## config.mk

```make
export PLATFORM = ihp-sg13g2
export DESIGN_NAME = mem_port_arbiter
export DESIGN_NICKNAME = d
export VERILOG_FILES = /design/src/rtl/mem_port_arbiter.sv
export SDC_FILE = /design/constraint.sdc
export NUM_CORES = 1
export LEC_CHECK = 0
export ABC_CLOCK_PERIOD_IN_PS = 1500
export BUFFER_PORTS_ARGS = -buffer_cell sg13g2_buf_4
export CORE_MARGIN = 24
export CORE_UTILIZATION = 50
export DETAILED_ROUTE_END_ITERATION = 8
export PLACE_DENSITY = 0.79
export SLEW_MARGIN = 15
export SYNTH_ARGS = -nofsm -noshare
export SYNTH_HDL_FRONTEND = slang
export SYNTH_SLANG_ARGS = --single-unit
```

## constraint.sdc

```tcl
create_clock -name clk -period 1.5 [get_ports clk]
set_input_delay 0.3 -clock clk [delete_from_list [all_inputs] [get_ports clk]]
set_output_delay 0.3 -clock clk [all_outputs]
set_load 0.02 [all_outputs]
```

## src/rtl/mem_port_arbiter.sv

```systemverilog
// Single-port RAM arbiter between IF (fetch) and MEM (load/store) with per-owner read return.
// Optional ARB_PERF_CNT_EN adds conflict and IF-stall cycle counters.
module mem_port_arbiter #(
    parameter int AW             = 10,
    parameter int DW             = 32,
    parameter int RD_LAT         = 1,
    parameter int MAX_MEM_STREAK = 3
) (
    input  logic          clk,
    input  logic          rst_n,
    input  logic          if_req,
    input  logic [AW-1:0] if_addr,
    input  logic          if_kill,
    output logic          if_gnt,
    output logic          if_rvalid,
    output logic [DW-1:0] if_rdata,
    input  logic          mem_req,
    input  logic          mem_we,
    input  logic [AW-1:0] mem_addr,
    input  logic [DW-1:0] mem_wdata,
    output logic          mem_gnt,
    output logic          mem_rvalid,
    output logic [DW-1:0] mem_rdata,
    output logic          stall_if,
    output logic          stall_mem,
    output logic          ram_en,
    output logic          ram_we,
    output logic [AW-1:0] ram_addr,
    output logic [DW-1:0] ram_wdata,
    input  logic [DW-1:0] ram_rdata
`ifdef ARB_PERF_CNT_EN
    ,
    output logic [31:0]   conflict_cnt,
    output logic [31:0]   if_stall_cnt
`endif
);

    logic [3:0]        streak;
    logic              streak_max;
    logic              if_win;
    logic [RD_LAT:0]   vld_pipe;
    logic [RD_LAT:0]   own_pipe;   // 1 = IF owns the read
    logic [DW-1:0]     if_rdata_q;
    logic [DW-1:0]     mem_rdata_q;

    assign streak_max = (streak == 4'(MAX_MEM_STREAK));
    assign if_win     = if_req & (~mem_req | streak_max);

    // Grants are combinational but forced low while reset is asserted.
    assign if_gnt    = rst_n & if_win;
    assign mem_gnt   = rst_n & mem_req & ~if_win;
    assign stall_if  = rst_n & if_req & ~if_gnt;
    assign stall_mem = rst_n & mem_req & ~mem_gnt;

    assign if_rvalid  = rst_n & vld_pipe[RD_LAT] & own_pipe[RD_LAT];
    assign mem_rvalid = rst_n & vld_pipe[RD_LAT] & ~own_pipe[RD_LAT];
    assign if_rdata   = !rst_n ? '0 : (if_rvalid  ? ram_rdata : if_rdata_q);
    assign mem_rdata  = !rst_n ? '0 : (mem_rvalid ? ram_rdata : mem_rdata_q);

    always_ff @(posedge clk) begin
        if (!rst_n) begin
            streak      <= '0;
            ram_en      <= 1'b0;
            ram_we      <= 1'b0;
            ram_addr    <= '0;
            ram_wdata   <= '0;
            vld_pipe    <= '0;
            own_pipe    <= '0;
            if_rdata_q  <= '0;
            mem_rdata_q <= '0;
        end else begin
            if (!if_req || if_gnt)
                streak <= '0;
            else if (mem_gnt && !streak_max)
                streak <= streak + 4'd1;

            ram_en <= if_gnt | mem_gnt;
            ram_we <= mem_gnt & mem_we;
            if (if_gnt) begin
                ram_addr <= if_addr;
            end else if (mem_gnt) begin
                ram_addr  <= mem_addr;
                ram_wdata <= mem_wdata;
            end

            // A same-cycle IF grant is issued to the RAM but its tag is born dead under kill.
            vld_pipe[0] <= (if_gnt & ~if_kill) | (mem_gnt & ~mem_we);
            own_pipe[0] <= if_gnt;
            for (int i = 1; i <= RD_LAT; i++) begin
                vld_pipe[i] <= vld_pipe[i-1] & ~(if_kill & own_pipe[i-1]);
                own_pipe[i] <= own_pipe[i-1];
            end

            if (if_rvalid)  if_rdata_q  <= ram_rdata;
            if (mem_rvalid) mem_rdata_q <= ram_rdata;
        end
    end

`ifdef ARB_PERF_CNT_EN
    always_ff @(posedge clk) begin
        if (!rst_n) begin
            conflict_cnt <= '0;
            if_stall_cnt <= '0;
        end else begin
            conflict_cnt <= conflict_cnt + 32'(if_req & mem_req);
            if_stall_cnt <= if_stall_cnt + 32'(stall_if);
        end
    end
`endif

endmodule
```

==> results of run 1 <==
==> power by group through the flow <==
stage	Sequential (mW)	Clock [mW]	Combinational, mW
final	4.34	2.80	0.753
after global routing	4.34	2.93	0.785
after floorplan	4.41	0	0.185
after global placement	4.38	0	0.534
after CTS	4.34	2.58	0.622
after detailed placement	4.38	0	0.546
==> sequential cells by signal, indices dropped and copies added (netlist names) <==
| signal | flops |
|---|---|
| mem_rdata_q | 32 |
| own_pipe | 2 |
| ram_wdata | 32 |
| vld_pipe | 2 |
| streak | 4 |
| if_rdata_q | 32 |
| ram_we | 1 |
| ram_en | 1 |
| ram_addr | 10 |
==> routing by layer <==
| metal | routed length (um) | global-route usage, % | up-vias |
|---|---|---|---|
| Metal3 | 16100 | 19.5 | 949 |
| Metal5 | 194 | 0 | - |
| Metal1 | - | - | 2905 |
| Metal2 | 20500 | 39.9 | 3617 |
| Metal4 | 9070 | 4.16 | 40 |
==> synthesized netlist by cell type (all sizes together) <==
| library cell | instances | share of area, % |
|---|---|---|
| a21oi | 2 | 0.20 |
| a221oi | 10 | 1.6 |
| and2 | 6 | 0.60 |
| and3 | 1 | 0.14 |
| buf | 41 | 3.9 |
| dfrbpq | 116 | 63 |
| inv | 55 | 3.3 |
| nand2 | 100 | 8.0 |
| nand2b | 2 | 0.20 |
| nand3 | 67 | 6.7 |
| nand3b | 1 | 0.14 |
| nand4 | 1 | 0.12 |
| nor2 | 7 | 0.56 |
| nor2b | 1 | 0.10 |
| nor3 | 1 | 0.10 |
| o21ai | 109 | 11 |
| or2 | 2 | 0.20 |
| tiehi | 1 | 0.080 |
| xnor2 | 2 | 0.32 |
==> worst max-delay path: cells and delay by family (launching register included) <==
family | cells | cell delay [ps]
AOI/OAI and AO/OA | 1 | 210
buffers and inverters | 4 | 510
and+or+nand+nor | 1 | 140
DFF | 1 | 210
==> repair_timing <==
| item | 4_1_cts | 5_1_grt |
|---|---|---|
| gates resized for setup | 92 | 80 |
| setup buffers | 195 | 79 |
| pin swaps | 34 | 52 |
| endpoints found under the setup margin | 67 | 83 |
==> worst paths after layout <==
| check | startpoint | end | cells past startpoint |
|---|---|---|---|
| hold reg to reg | own_pipe[0] | own_pipe[1] | 1 |
| setup reg to reg | own_pipe[1] | if_rdata_q[28] | 15 |
| setup / recovery | own_pipe[1] | if_rdata[23] | 6 |
| hold / removal | if_kill | vld_pipe[1] | 2 |
==> cell families (layout without fill, tap and decap cells) <==
kind of cell	Yosys count	after routing	share of synthesized area (%)
buffers and inverters	96	580	7.16
and+or+nand+nor	189	189	16.9
DFF	116	116	62.8
other	1	116	0.0802
xor gates and xnor gates	2	2	0.321
AOI/OAI and AO/OA	121	121	12.7
==> through the flow <==
step	worst slack, ps	instances	power, mW	instance area (um^2)	util [%]
after global placement	115	871	4.91	13100	75.7
after CTS	-111	1130	7.54	16100	92.9
after global routing	-397	1124	8.05	16600	96.3
after detailed placement	-108	874	4.93	13100	75.8
final	-301	1124	7.89	16600	96.3
after floorplan	115	640	4.59	9880	-
==> layout make-up <==
type                       instances  area share (%)
clock inverter                    12           0.393
timing repair buffer             464            36.3
inverter                          55            1.80
multi-input combinational        312            17.1
sequential                       116            34.2
tie                              116            5.06
clock buffer                      49            5.15
==> load_flow_metrics.sql, run 1 <==
INSERT INTO impl_metrics (metric_group, metric, value, unit) VALUES
('floorplan', 'dieWidth', '183', 'um'),
('floorplan', 'core.rowCount', '34', ''),
('sta', 'rsz_0062_raised_after_global_routing', 'yes', ''),
('final_layout', 'layout.cells.most_common_list', '227 x sg13g2_buf_4, 192 x sg13g2_buf_1, 116 x sg13g2_tiehi', ''),
('synth', 'register_bit_count_reported_by_yosys', '116', ''),
('run', 'drv.max_cap_violation_count', '0', ''),
('final_layout', 'num-fill-cells', '237', ''),
('setup_path', 'worstPathMaxFanout', '8', ''),
('pwr', 'internal_power', '6.25', 'mW'),
('setup_path', 'crit_slowest_cell', 'sg13g2_dfrbpq_2', ''),
('clocking', 'tritoncts_num_sinks', '116', ''),
('drt', 'post_drt_wl_per_cell', '40.8', 'um'),
('clocking', 'htree_levels', '5', ''),
('sta', 'layout_worst_path_cycle_share', '120', '%'),
('setup_path', 'crit_required', '1200', 'ps'),
('sta', 'drv_slew', '0', ''),
('drt', 'detail-route-antenna-nets', '0', ''),
('final_layout', 'multi_input_comb_area', '2850', 'um^2'),
('place', 'place.gp.congestion', '0.597', ''),
('sta', 'fanout_violations', '1', ''),
('global_routing', 'first_global_vias', '6629', ''),
('pwr', 'pwr-share-comb', '9.5', '%'),
('clocking', 'cts.hold.buffers_added', '0', ''),
('floorplan', 'overall_die_area', '33300', 'um^2'),
('sta', 'finalSetupTns', '-14530', 'ps'),
('sta', 'final_period_minus_worst_setup_slack', '1800', 'ps'),
('synth', 'mean_instance_size_in_the_synthesized_netlist', '17.2', 'um^2'),
('final_layout', 'drive_above_1_share', '32.4', '%'),
('global_routing', 'grt_remaining_overflow', '0', ''),
('setup_path', 'cp-start-kind', 'flip-flop', ''),
('pwr', 'sequentialPowerShare', '55.0', '%'),
('drt', 'route.final.wire_length', '45900', 'um'),
('sta', 'fmax', '0.555', 'GHz'),
('floorplan', 'core', '17300', 'um^2'),
('setup_path', 'setup.worst_path.class', 'flip-flop to output pin', ''),
('final_layout', 'num-nets-final', '1204', ''),
('floorplan', 'floorplan.initialDensity', '52.4', '%'),
('sta', 'clock_skew', '14.3', 'ps'),
('synth', 'netlist_instances', '525', ''),
('setup_path', 'critical-path-max-stage-delay', '210', 'ps'),
('floorplan', 'pin_count', '204', ''),
('setup_path', 'r2r_setup_slack', '-150', 'ps'),
('setup_path', 'crit_arrival', '1500', 'ps'),
('sta', 'setup_viol', '76', ''),
('clocking', 'cts.path.max_buffers', '3', ''),
('final_layout', 'mostFrequentLayoutCell', 'sg13g2_buf_4', ''),
('pwr', 'netSwitchingFraction', '20.9', '%'),
('clocking', 'cts-buffers-inserted', '49', ''),
('pwr', 'clock_power_share', '35.5', '%'),
('setup_path', 'timing.critical_path.to_type', 'output pin', ''),
('final_layout', 'layout-area-overhead-vs-synth', '83.9', '%'),
('synth', 'synth_seq_area_share', '62.8', '%'),
('status', 'status', 'complete, but fails checks', ''),
('global_routing', 'grt_usage', '15.2', '%'),
('floorplan', 'die-height', '183', 'um'),
('floorplan', 'num_tap_cells', '0', ''),
('sta', 'timing.max_slew.rel_slack', '90.4', '%'),
('drt', 'vias', '7511', ''),
('synth', 'synthesis.yosys.warnings', '1', ''),
('status', 'failing_checks', 'max-fanout violations, negative setup slack', ''),
('pwr', 'power_per_cell_area', '475', 'nW/um^2'),
('sta', 'finalHoldWorstSlack', '32.7', 'ps'),
('drt', 'firstDrtPassIters', '5', ''),
('drt', 'drt_iter0_markers', '1011', ''),
('drt', 'post_drt_via_cell_ratio', '6.68', ''),
('setup_path', 'critical_path.cell_chain', 'nand3_1, buf_2, buf_8, buf_1, o21ai_1, buf_4', ''),
('sta', 'number_of_hold_violations_in_the_final_report', '0', ''),
('place', 'io_buffers', '203', ''),
('sta', 'setup_ws', '-301', 'ps'),
('pwr', 'vdd_drop_max', '18100', 'uV'),
('clocking', 'ctsRootBufferMaster', 'sg13g2_buf_4', '');
(Power assumes the default switching activity.)
==> run 2, diff against run 1 <==
==> constraint.sdc (replaced) <==
create_clock -name clk -period 1.5 [get_ports clk]
set_input_delay 0.375 -clock clk [delete_from_list [all_inputs] [get_ports clk]]
set_output_delay 0.375 -clock clk [all_outputs]
set_load 0.02 [all_outputs]
==> run 2 against run 1 <==
  * The run now fails in global routing
  * Area after synthesis stayed put
  * Synthesized cell count did not move
==> load_flow_metrics.sql, run 2 <==
INSERT INTO impl_metrics (metric_group, metric, value, unit) VALUES
('synth', 'synth-main-ff-cell', 'sg13g2_dfrbpq_1', ''),
('status', 'status', 'aborted with a tool error', ''),
('synth', 'cell_type_with_the_highest_aggregate_area_in_the_netlist', 'sg13g2_dfrbpq_1', ''),
('place', 'place.gp.congestion', '0.612', ''),
('floorplan', 'pin_count', '204', ''),
('place', 'placed_cells', '883', ''),
('clocking', 'tritoncts_num_sinks', '116', ''),
('floorplan', 'core.rowCount', '34', ''),
('synth', 'synth.top_cell.area_share', '62.8', '%'),
('clocking', 'cts-buffers-inserted', '49', ''),
('synth', 'mean_instance_size_in_the_synthesized_netlist', '17.2', 'um^2'),
('sta', 'worst_endpoint_kind', 'primary output', ''),
('sta', 'crit_endpoint', 'if_rdata[2]', ''),
('place', 'hpwlAfterDp', '19500', 'um'),
('clocking', 'htree_levels', '5', ''),
('synth', 'ys_top_cells_by_area', 'sg13g2_dfrbpq_1 63%, sg13g2_o21ai_1 11%, sg13g2_nand2_1 8.0%', ''),
('synth', 'synth_seq_area_share', '62.8', '%'),
('synth', 'netlist_instances', '525', ''),
('floorplan', 'floorplan.initialDensity', '52.4', '%'),
('synth', 'post-synth-top-count-cell', 'sg13g2_dfrbpq_1', ''),
('status', 'haltStage', 'global routing', ''),
('status', 'error_line', '[ERROR DPL-0038] Utilization greater than 100%, impossible to legalize', ''),
('clocking', 'ctsRootBufferMaster', 'sg13g2_buf_4', ''),
('synth', 'register_bit_count_reported_by_yosys', '116', ''),
('clocking', 'cts.path.max_buffers', '3', ''),
('place', 'io_buffers', '203', ''),
('clocking', 'cts.hold.buffers_added', '0', ''),
('synth', 'syn_area', '9050', 'um^2'),
('global_routing', 'grt_start_max_net_pins', '17', ''),
('floorplan', 'die-height', '183', 'um'),
('synth', 'synthesis.yosys.warnings', '1', ''),
('synth', 'ys_types', '22', ''),
('floorplan', 'dieWidth', '183', 'um'),
('place', 'postPlaceCellArea', '13300', 'um^2'),
('synth', 'synth_common_cells', '116 x sg13g2_dfrbpq_1, 109 x sg13g2_o21ai_1, 100 x sg13g2_nand2_1, 67 x sg13g2_nand3_1, 55 x sg13g2_inv_1', '');
## run 2: kinds of logic after synthesis
group,count (synthesis),synth area share [%]
AND/OR/NAND/NOR,189,16.9
AO/OA/AOI/OAI,121,12.7
flip-flops,116,62.8
buffers and inverters,96,7.16
XOR/XNOR,2,0.321
other,1,0.0802
## run 2: timing repair
item                                    CTS
endpoints found under the setup margin   70
setup buffers                           198
pin swaps                                58
gates resized for setup                  73
## run 2: through the flow
step | hold slack, ps | setup WS (ps) | TNS, ps
floorplan | 244 | 30.7 | 0
global placement | 277 | 9.89 | 0
detailed placement | 266 | -38.1 | -170
CTS | 91.1 | -162 | -8570
==> run 3, diff against run 2 <==
Settings changed: CORE_UTILIZATION 50 to 40, PLACE_DENSITY 0.79 to unset, PLACE_DENSITY_LB_ADDON set to 0.15.
==> run 3 against run 2 <==
  * The flow now finishes, with violations (max-fanout violations, negative setup slack)
==> load_flow_metrics.sql, run 3 (synthesis results as in run 1) <==
INSERT INTO impl_metrics (metric_group, metric, value, unit) VALUES
('final_layout', 'layout.cells.most_common_list', '215 x sg13g2_buf_1, 188 x sg13g2_buf_4, 116 x sg13g2_tiehi', ''),
('final_layout', 'drive_above_1_share', '33.5', '%'),
('setup_path', 'worstPathMaxFanout', '8', ''),
('clocking', 'cts.hold.buffers_added', '0', ''),
('drt', 'route.detailed.drc', '0', ''),
('sta', 'number_of_hold_violations_in_the_final_report', '0', ''),
('pwr', 'power_per_cell_area', '526', 'nW/um^2'),
('setup_path', 'setup.worst_path.class', 'flip-flop to output pin', ''),
('drt', 'post_drt_wl_per_cell', '29.2', 'um'),
('global_routing', 'wire_length_of_the_first_global_routing_pass', '47000', 'um'),
('pwr', 'static-leakage-power', '472', 'nW'),
('clocking', 'insertion_delay', '370', 'ps'),
('sta', 'setup_viol', '70', ''),
('sta', 'setup_ws', '-285', 'ps'),
('pwr', 'power', '9.59', 'mW'),
('sta', 'finalHoldWorstSlack', '160', 'ps'),
('setup_path', 'timing.critical_path.to_type', 'output pin', ''),
('drt', 'firstDrtPassIters', '5', ''),
('sta', 'rsz_0062_raised_after_global_routing', 'yes', ''),
('place', 'place.gp.congestion', '0.597', ''),
('drt', 'detail-route-antenna-nets', '0', ''),
('place', 'placed_cells', '900', ''),
('global_routing', 'first_global_vias', '6275', ''),
('status', 'failing_checks', 'max-fanout violations, negative setup slack', ''),
('place', 'io_buffers', '203', ''),
('drt', 'route.final.wire_length', '34500', 'um'),
('global_routing', 'grt_usage', '10.7', '%'),
('floorplan', 'pin_count', '204', ''),
('floorplan', 'core.rowCount', '39', ''),
('setup_path', 'critical-path-max-stage-delay', '180', 'ps'),
('run', 'drv.max_cap_violation_count', '0', ''),
('sta', 'fmax', '0.560', 'GHz'),
('pwr', 'vdd_drop_max', '16600', 'uV'),
('global_routing', 'grt_start_max_net_pins', '17', ''),
('floorplan', 'core', '22100', 'um^2'),
('floorplan', 'num_tap_cells', '0', ''),
('global_routing', 'grt_remaining_overflow', '0', ''),
('setup_path', 'crit_required', '1120', 'ps'),
('floorplan', 'floorplan.initialDensity', '40.9', '%'),
('clocking', 'cts.reportedPaths.clkPinSlew', '20', 'ps'),
('clocking', 'cts-buffers-inserted', '49', ''),
('sta', 'fanout_violations', '1', ''),
('sta', 'finalSetupTns', '-13700', 'ps'),
('floorplan', 'die-height', '198', 'um'),
('setup_path', 'cp-start-kind', 'flip-flop', ''),
('sta', 'layout_worst_path_cycle_share', '119', '%'),
('place', 'preCtsSetupSlack', '-211', 'ps'),
('clocking', 'tritoncts_num_sinks', '116', ''),
('setup_path', 'critical_path.cell_chain', 'nand3_1, buf_4, buf_8, buf_16, buf_16, buf_1, o21ai_1, buf_2, buf_8', ''),
('worst_hold_path', 'class_of_the_most_critical_hold_timing_path', 'input pin to flip-flop', ''),
('final_layout', 'final_core_utilization', '82.4', '%'),
('clocking', 'htree_levels', '5', ''),
('setup_path', 'r2r_setup_slack', '-210', 'ps'),
('setup_path', 'crit_slowest_cell', 'sg13g2_dfrbpq_1', ''),
('drt', 'post_drt_via_cell_ratio', '5.37', ''),
('clocking', 'cts_tree', 'built', ''),
('drt', 'vias', '6345', ''),
('final_layout', 'antenna_cells_inserted', '0', ''),
('final_layout', 'final_area', '18200', 'um^2'),
('floorplan', 'dieWidth', '198', 'um'),
('final_layout', 'final_cell_count_no_fill', '1181', ''),
('status', 'status', 'complete, but fails checks', ''),
('setup_path', 'path_delay_family', 'buffers and inverters', ''),
('final_layout', 'num-nets-final', '1261', ''),
('setup_path', 'critPathBufInv', '7', ''),
('sta', 'drv_slew', '0', ''),
('place', 'postPlaceCellArea', '13500', 'um^2'),
('sta', 'clock_skew', '9.27', 'ps'),
('global_routing', 'antenna_violations_before_repair', '0', ''),
('setup_path', 'crit_arrival', '1410', 'ps'),
('clocking', 'ctsRootBufferMaster', 'sg13g2_buf_8', ''),
('sta', 'timing.max_slew.rel_slack', '91.3', '%'),
('floorplan', 'overall_die_area', '39400', 'um^2'),
('drt', 'drt_iter0_markers', '462', ''),
('final_layout', 'layout-area-overhead-vs-synth', '102', '%'),
('clocking', 'cts.path.max_buffers', '3', ''),
('final_layout', 'mostFrequentLayoutCell', 'sg13g2_buf_1', ''),
('sta', 'worst_slew_pin_slew', '219', 'ps'),
('final_layout', 'registers_with_the_most_flip_flops', 'if_rdata_q (32), mem_rdata_q (32), ram_wdata (32)', ''),
('place', 'hpwlAfterDp', '19200', 'um'),
('sta', 'final_period_minus_worst_setup_slack', '1780', 'ps');
## run 3: area by class of cell
type / count / area [um^2]
repair buffers: 521 / 6990
flip-flops and latches: 116 / 5690
fillers: 745 / 3900
multi-input cells: 312 / 2850
clock buffers: 49 / 1500
tie cells: 116 / 842
inverters: 55 / 312
clock inverters: 12 / 65.3
## run 3: where the power goes
group / switching (mW) / internal, mW
clock: 1.33 / 3.18
sequential: 0.0343 / 4.32
combinational: 0.358 / 0.369
total: 1.72 / 7.86
## run 3: worst paths after layout
path               start              to  cells past startpoint
max          vld_pipe[1]    if_rdata[22]                      9
min              if_kill     vld_pipe[1]                      2
max reg2reg  vld_pipe[1]  if_rdata_q[27]                     17
min reg2reg  own_pipe[0]     vld_pipe[1]                      1
## run 3: routing by layer
layer	up-vias	wire, um	share of wire, %	GRT usage (%)
Metal2	3032	19000	55	29.0
Metal5	-	0	0	0
Metal4	0	2400	7.0	0.825
Metal1	3027	-	-	-
Metal3	286	13100	38	14.8
## run 3: timing repair
action / in CTS / in global routing
pin swaps: 46 / 38
endpoints found under the setup margin: 69 / 88
resized for setup: 75 / 129
setup buffers: 259 / 97
==> run 4, diff against run 3 <==
Settings changed: ABC_AREA set to 1, ABC_CLOCK_PERIOD_IN_PS 1500 to unset.
==> run 4 against run 3 <==
  * The flow still finishes with violations (max-fanout violations, negative setup slack)
  * Largest power group unchanged
  * Maximum frequency up 7.8%
  * Critical path type unchanged
  * Non-clock buffer count down 106
  * Critical path depth down 2
  * First-iteration DRC count down 42%
  * Via count down 17%
==> load_flow_metrics.sql, run 4 <==
INSERT INTO impl_metrics (metric_group, metric, value, unit) VALUES
('status', 'status', 'complete, but fails checks', ''),
('status', 'failing_checks', 'max-fanout violations, negative setup slack', ''),
('synth', 'post-synth-top-count-cell', 'sg13g2_dfrbpq_1', ''),
('floorplan', 'overall_die_area', '39700', 'um^2'),
('synth', 'netlist_instances', '526', ''),
('setup_path', 'r2r_setup_slack', '-130', 'ps'),
('setup_path', 'timing.critical_path.to_type', 'output pin', ''),
('place', 'hpwlAfterDp', '19400', 'um'),
('setup_path', 'worst_r2r_startpoint', 'vld_pipe[1]', ''),
('synth', 'mean_instance_size_in_the_synthesized_netlist', '17.4', 'um^2'),
('global_routing', 'wire_length_of_the_first_global_routing_pass', '38900', 'um'),
('floorplan', 'num_tap_cells', '0', ''),
('place', 'place.gp.congestion', '0.592', ''),
('clocking', 'cts.reportedPaths.clkPinSlew', '20', 'ps'),
('synth', 'synth.top_cell.area_share', '62.2', '%'),
('sta', 'setup_viol', '65', ''),
('worst_hold_path', 'hold_path_end', 'vld_pipe[1]', ''),
('worst_hold_path', 'hold_start', 'if_kill', ''),
('setup_path', 'crit_required', '1120', 'ps'),
('setup_path', 'crit_slowest_cell', 'sg13g2_o21ai_1', ''),
('pwr', 'vdd_drop_max', '5610', 'uV'),
('final_layout', 'mostFrequentLayoutCell', 'sg13g2_buf_4', ''),
('clocking', 'cts_tree', 'built', ''),
('place', 'io_buffers', '203', ''),
('global_routing', 'grt_usage', '8.81', '%'),
('floorplan', 'core.rowCount', '39', ''),
('clocking', 'tritoncts_num_sinks', '116', ''),
('sta', 'timing.max_slew.rel_slack', '91.8', '%'),
('setup_path', 'crit_arrival', '1280', 'ps'),
('sta', 'layout_worst_path_cycle_share', '110', '%'),
('sta', 'fanout_violations', '1', ''),
('final_layout', 'num-fill-cells', '957', ''),
('run', 'drv.max_cap_violation_count', '0', ''),
('drt', 'route.final.wire_length', '26200', 'um'),
('synth', 'synth_seq_area_share', '62.2', '%'),
('sta', 'setup_ws', '-155', 'ps'),
('pwr', 'static-leakage-power', '521', 'nW'),
('final_layout', 'antenna_cells_inserted', '0', ''),
('floorplan', 'floorplan.initialDensity', '41.1', '%'),
('synth', 'syn_area', '9140', 'um^2'),
('setup_path', 'cp-start-kind', 'flip-flop', ''),
('setup_path', 'path_delay_family', 'buffers and inverters', ''),
('synth', 'synthesis.yosys.warnings', '1', ''),
('synth', 'ys_types', '18', ''),
('clocking', 'cts-buffers-inserted', '49', ''),
('global_routing', 'grt_remaining_overflow', '0', ''),
('final_layout', 'registers_with_the_most_flip_flops', 'if_rdata_q (32), mem_rdata_q (32), ram_wdata (32)', ''),
('clocking', 'cts.hold.buffers_added', '0', ''),
('sta', 'final_period_minus_worst_setup_slack', '1660', 'ps'),
('floorplan', 'pin_count', '204', ''),
('drt', 'detail-route-antenna-nets', '0', ''),
('drt', 'firstDrtPassIters', '4', ''),
('synth', 'ys_top_cells_by_area', 'sg13g2_dfrbpq_1 62%, sg13g2_nand3_1 11%, sg13g2_o21ai_1 9.7%', ''),
('synth', 'cell_type_with_the_highest_aggregate_area_in_the_netlist', 'sg13g2_dfrbpq_1', ''),
('setup_path', 'worstPathMaxFanout', '8', ''),
('sta', 'rsz_0062_raised_after_global_routing', 'yes', ''),
('synth', 'synth-main-ff-cell', 'sg13g2_dfrbpq_1', ''),
('setup_path', 'critical_path.cell_chain', 'inv_2, nor3_2, inv_2, buf_8, buf_16, o21ai_1, buf_4', ''),
('final_layout', 'drive_above_1_share', '30.3', '%'),
('drt', 'post_drt_via_cell_ratio', '4.87', ''),
('clocking', 'cts.path.max_buffers', '3', ''),
('setup_path', 'critical-path-max-stage-delay', '190', 'ps'),
('final_layout', 'num-nets-final', '1160', ''),
('clocking', 'insertion_delay', '370', 'ps'),
('global_routing', 'first_global_vias', '5449', ''),
('sta', 'worst_slew_pin_slew', '205', 'ps'),
('floorplan', 'dieWidth', '199', 'um'),
('synth', 'register_bit_count_reported_by_yosys', '116', ''),
('clocking', 'htree_levels', '5', ''),
('drt', 'route.detailed.drc', '0', ''),
('sta', 'number_of_hold_violations_in_the_final_report', '0', ''),
('setup_path', 'reg2reg_depth', '18', ''),
('worst_hold_path', 'worst_hold_path.num_cells', '2', ''),
('sta', 'finalHoldWorstSlack', '165', 'ps'),
('pwr', 'power_per_cell_area', '571', 'nW/um^2'),
('setup_path', 'critPathBufInv', '5', ''),
('sta', 'drv_slew', '0', ''),
('sta', 'fmax', '0.604', 'GHz'),
('global_routing', 'grt_start_max_net_pins', '17', ''),
('synth', 'synth_common_cells', '116 x sg13g2_dfrbpq_1, 107 x sg13g2_nand3_1, 98 x sg13g2_o21ai_1, 89 x sg13g2_inv_1, 26 x sg13g2_nand2_1', ''),
('final_layout', 'layout-area-overhead-vs-synth', '81.0', '%'),
('final_layout', 'final_core_utilization', '74.4', '%'),
('floorplan', 'die-height', '199', 'um'),
('drt', 'vias', '5261', ''),
('setup_path', 'regToRegEndpoint', 'mem_rdata_q[29]', ''),
('final_layout', 'layout.cells.most_common_list', '204 x sg13g2_buf_4, 152 x sg13g2_buf_1, 116 x sg13g2_tiehi', ''),
('setup_path', 'timing.critical_path.mode_cell', 'sg13g2_inv_2', ''),
('worst_hold_path', 'class_of_the_most_critical_hold_timing_path', 'input pin to flip-flop', ''),
('drt', 'post_drt_wl_per_cell', '24.3', 'um'),
('drt', 'drt_iter0_markers', '269', ''),
('setup_path', 'setup.worst_path.class', 'flip-flop to output pin', ''),
('sta', 'clock_skew', '7.28', 'ps'),
('global_routing', 'antenna_violations_before_repair', '0', ''),
('floorplan', 'core', '22200', 'um^2'),
('clocking', 'ctsRootBufferMaster', 'sg13g2_buf_8', '');
==> run 4: final cells by class <==
type | count | area (um^2) | area share [%]
clock inverter | 12 | 65.3 | 0.395
inverter | 91 | 515 | 3.12
clock buffer | 49 | 1500 | 9.10
sequential | 116 | 5690 | 34.4
tie | 116 | 842 | 5.09
multi-input combinational | 281 | 2510 | 15.2
timing repair buffer | 415 | 5410 | 32.7
==> run 4: logic make-up (layout without fill, tap and decap cells) <==
logic type | Yosys count | in the layout | share of synthesized area [%]
AO/OA/AOI/OAI | 110 | 110 | 10.9
buffers and inverters | 128 | 567 | 10.3
flip-flops | 116 | 116 | 62.2
other | 1 | 116 | 0.0794
AND/OR/NAND/NOR | 171 | 171 | 16.5
==> run 4: timing repair <==
item,4_1_cts,5_1_grt
setup endpoints to repair,66,73
setup buffers,102,24
resized for setup,36,36
pin swaps,42,41
==> run 4: through the flow <==
stage	cells	area [um^2]	total power, mW	TNS [ps]	worst slack (ps)
floorplan	641	9970	4.66	0	23.2
global placement	912	13600	5.01	-558	-30.8
detailed placement	912	13600	5.02	-1540	-88.3
CTS	1074	16200	9.47	-6570	-148
global route	1080	16500	9.73	-11200	-267
finish	1080	16500	9.44	-5140	-155
==> run 4: worst max path at each step <==
stage | start | end | slack (ps) | depth (start not counted)
after floorplan | rst_n | mem_rdata[10] | 20 | 6
after global placement | rst_n | mem_rdata[23] | -30 | 8
after detailed placement | rst_n | mem_rdata[13] | -90 | 8
after CTS | vld_pipe[1] | if_rdata[9] | -150 | 6
after global routing | vld_pipe[1] | mem_rdata[13] | -270 | 7
final | vld_pipe[1] | mem_rdata[13] | -160 | 7
==> run 4: routing by layer <==
layer   routed length, um  track usage [%]  part of all wire [%]  vias to the layer above
Metal4                835                0                   3.2                        0
Metal1                  -                -                     -                     2785
Metal5                  0                0                     0                        -
Metal3              10400             12.8                    40                      122
Metal2              15000             23.6                    57                     2354
==> run 4: where the power goes <==
| group | switching [mW] | total, mW | internal [mW] |
|---|---|---|---|
| registers | 0.0373 | 4.37 | 4.33 |
| logic | 0.320 | 0.657 | 0.337 |
| clock network | 1.23 | 4.41 | 3.18 |
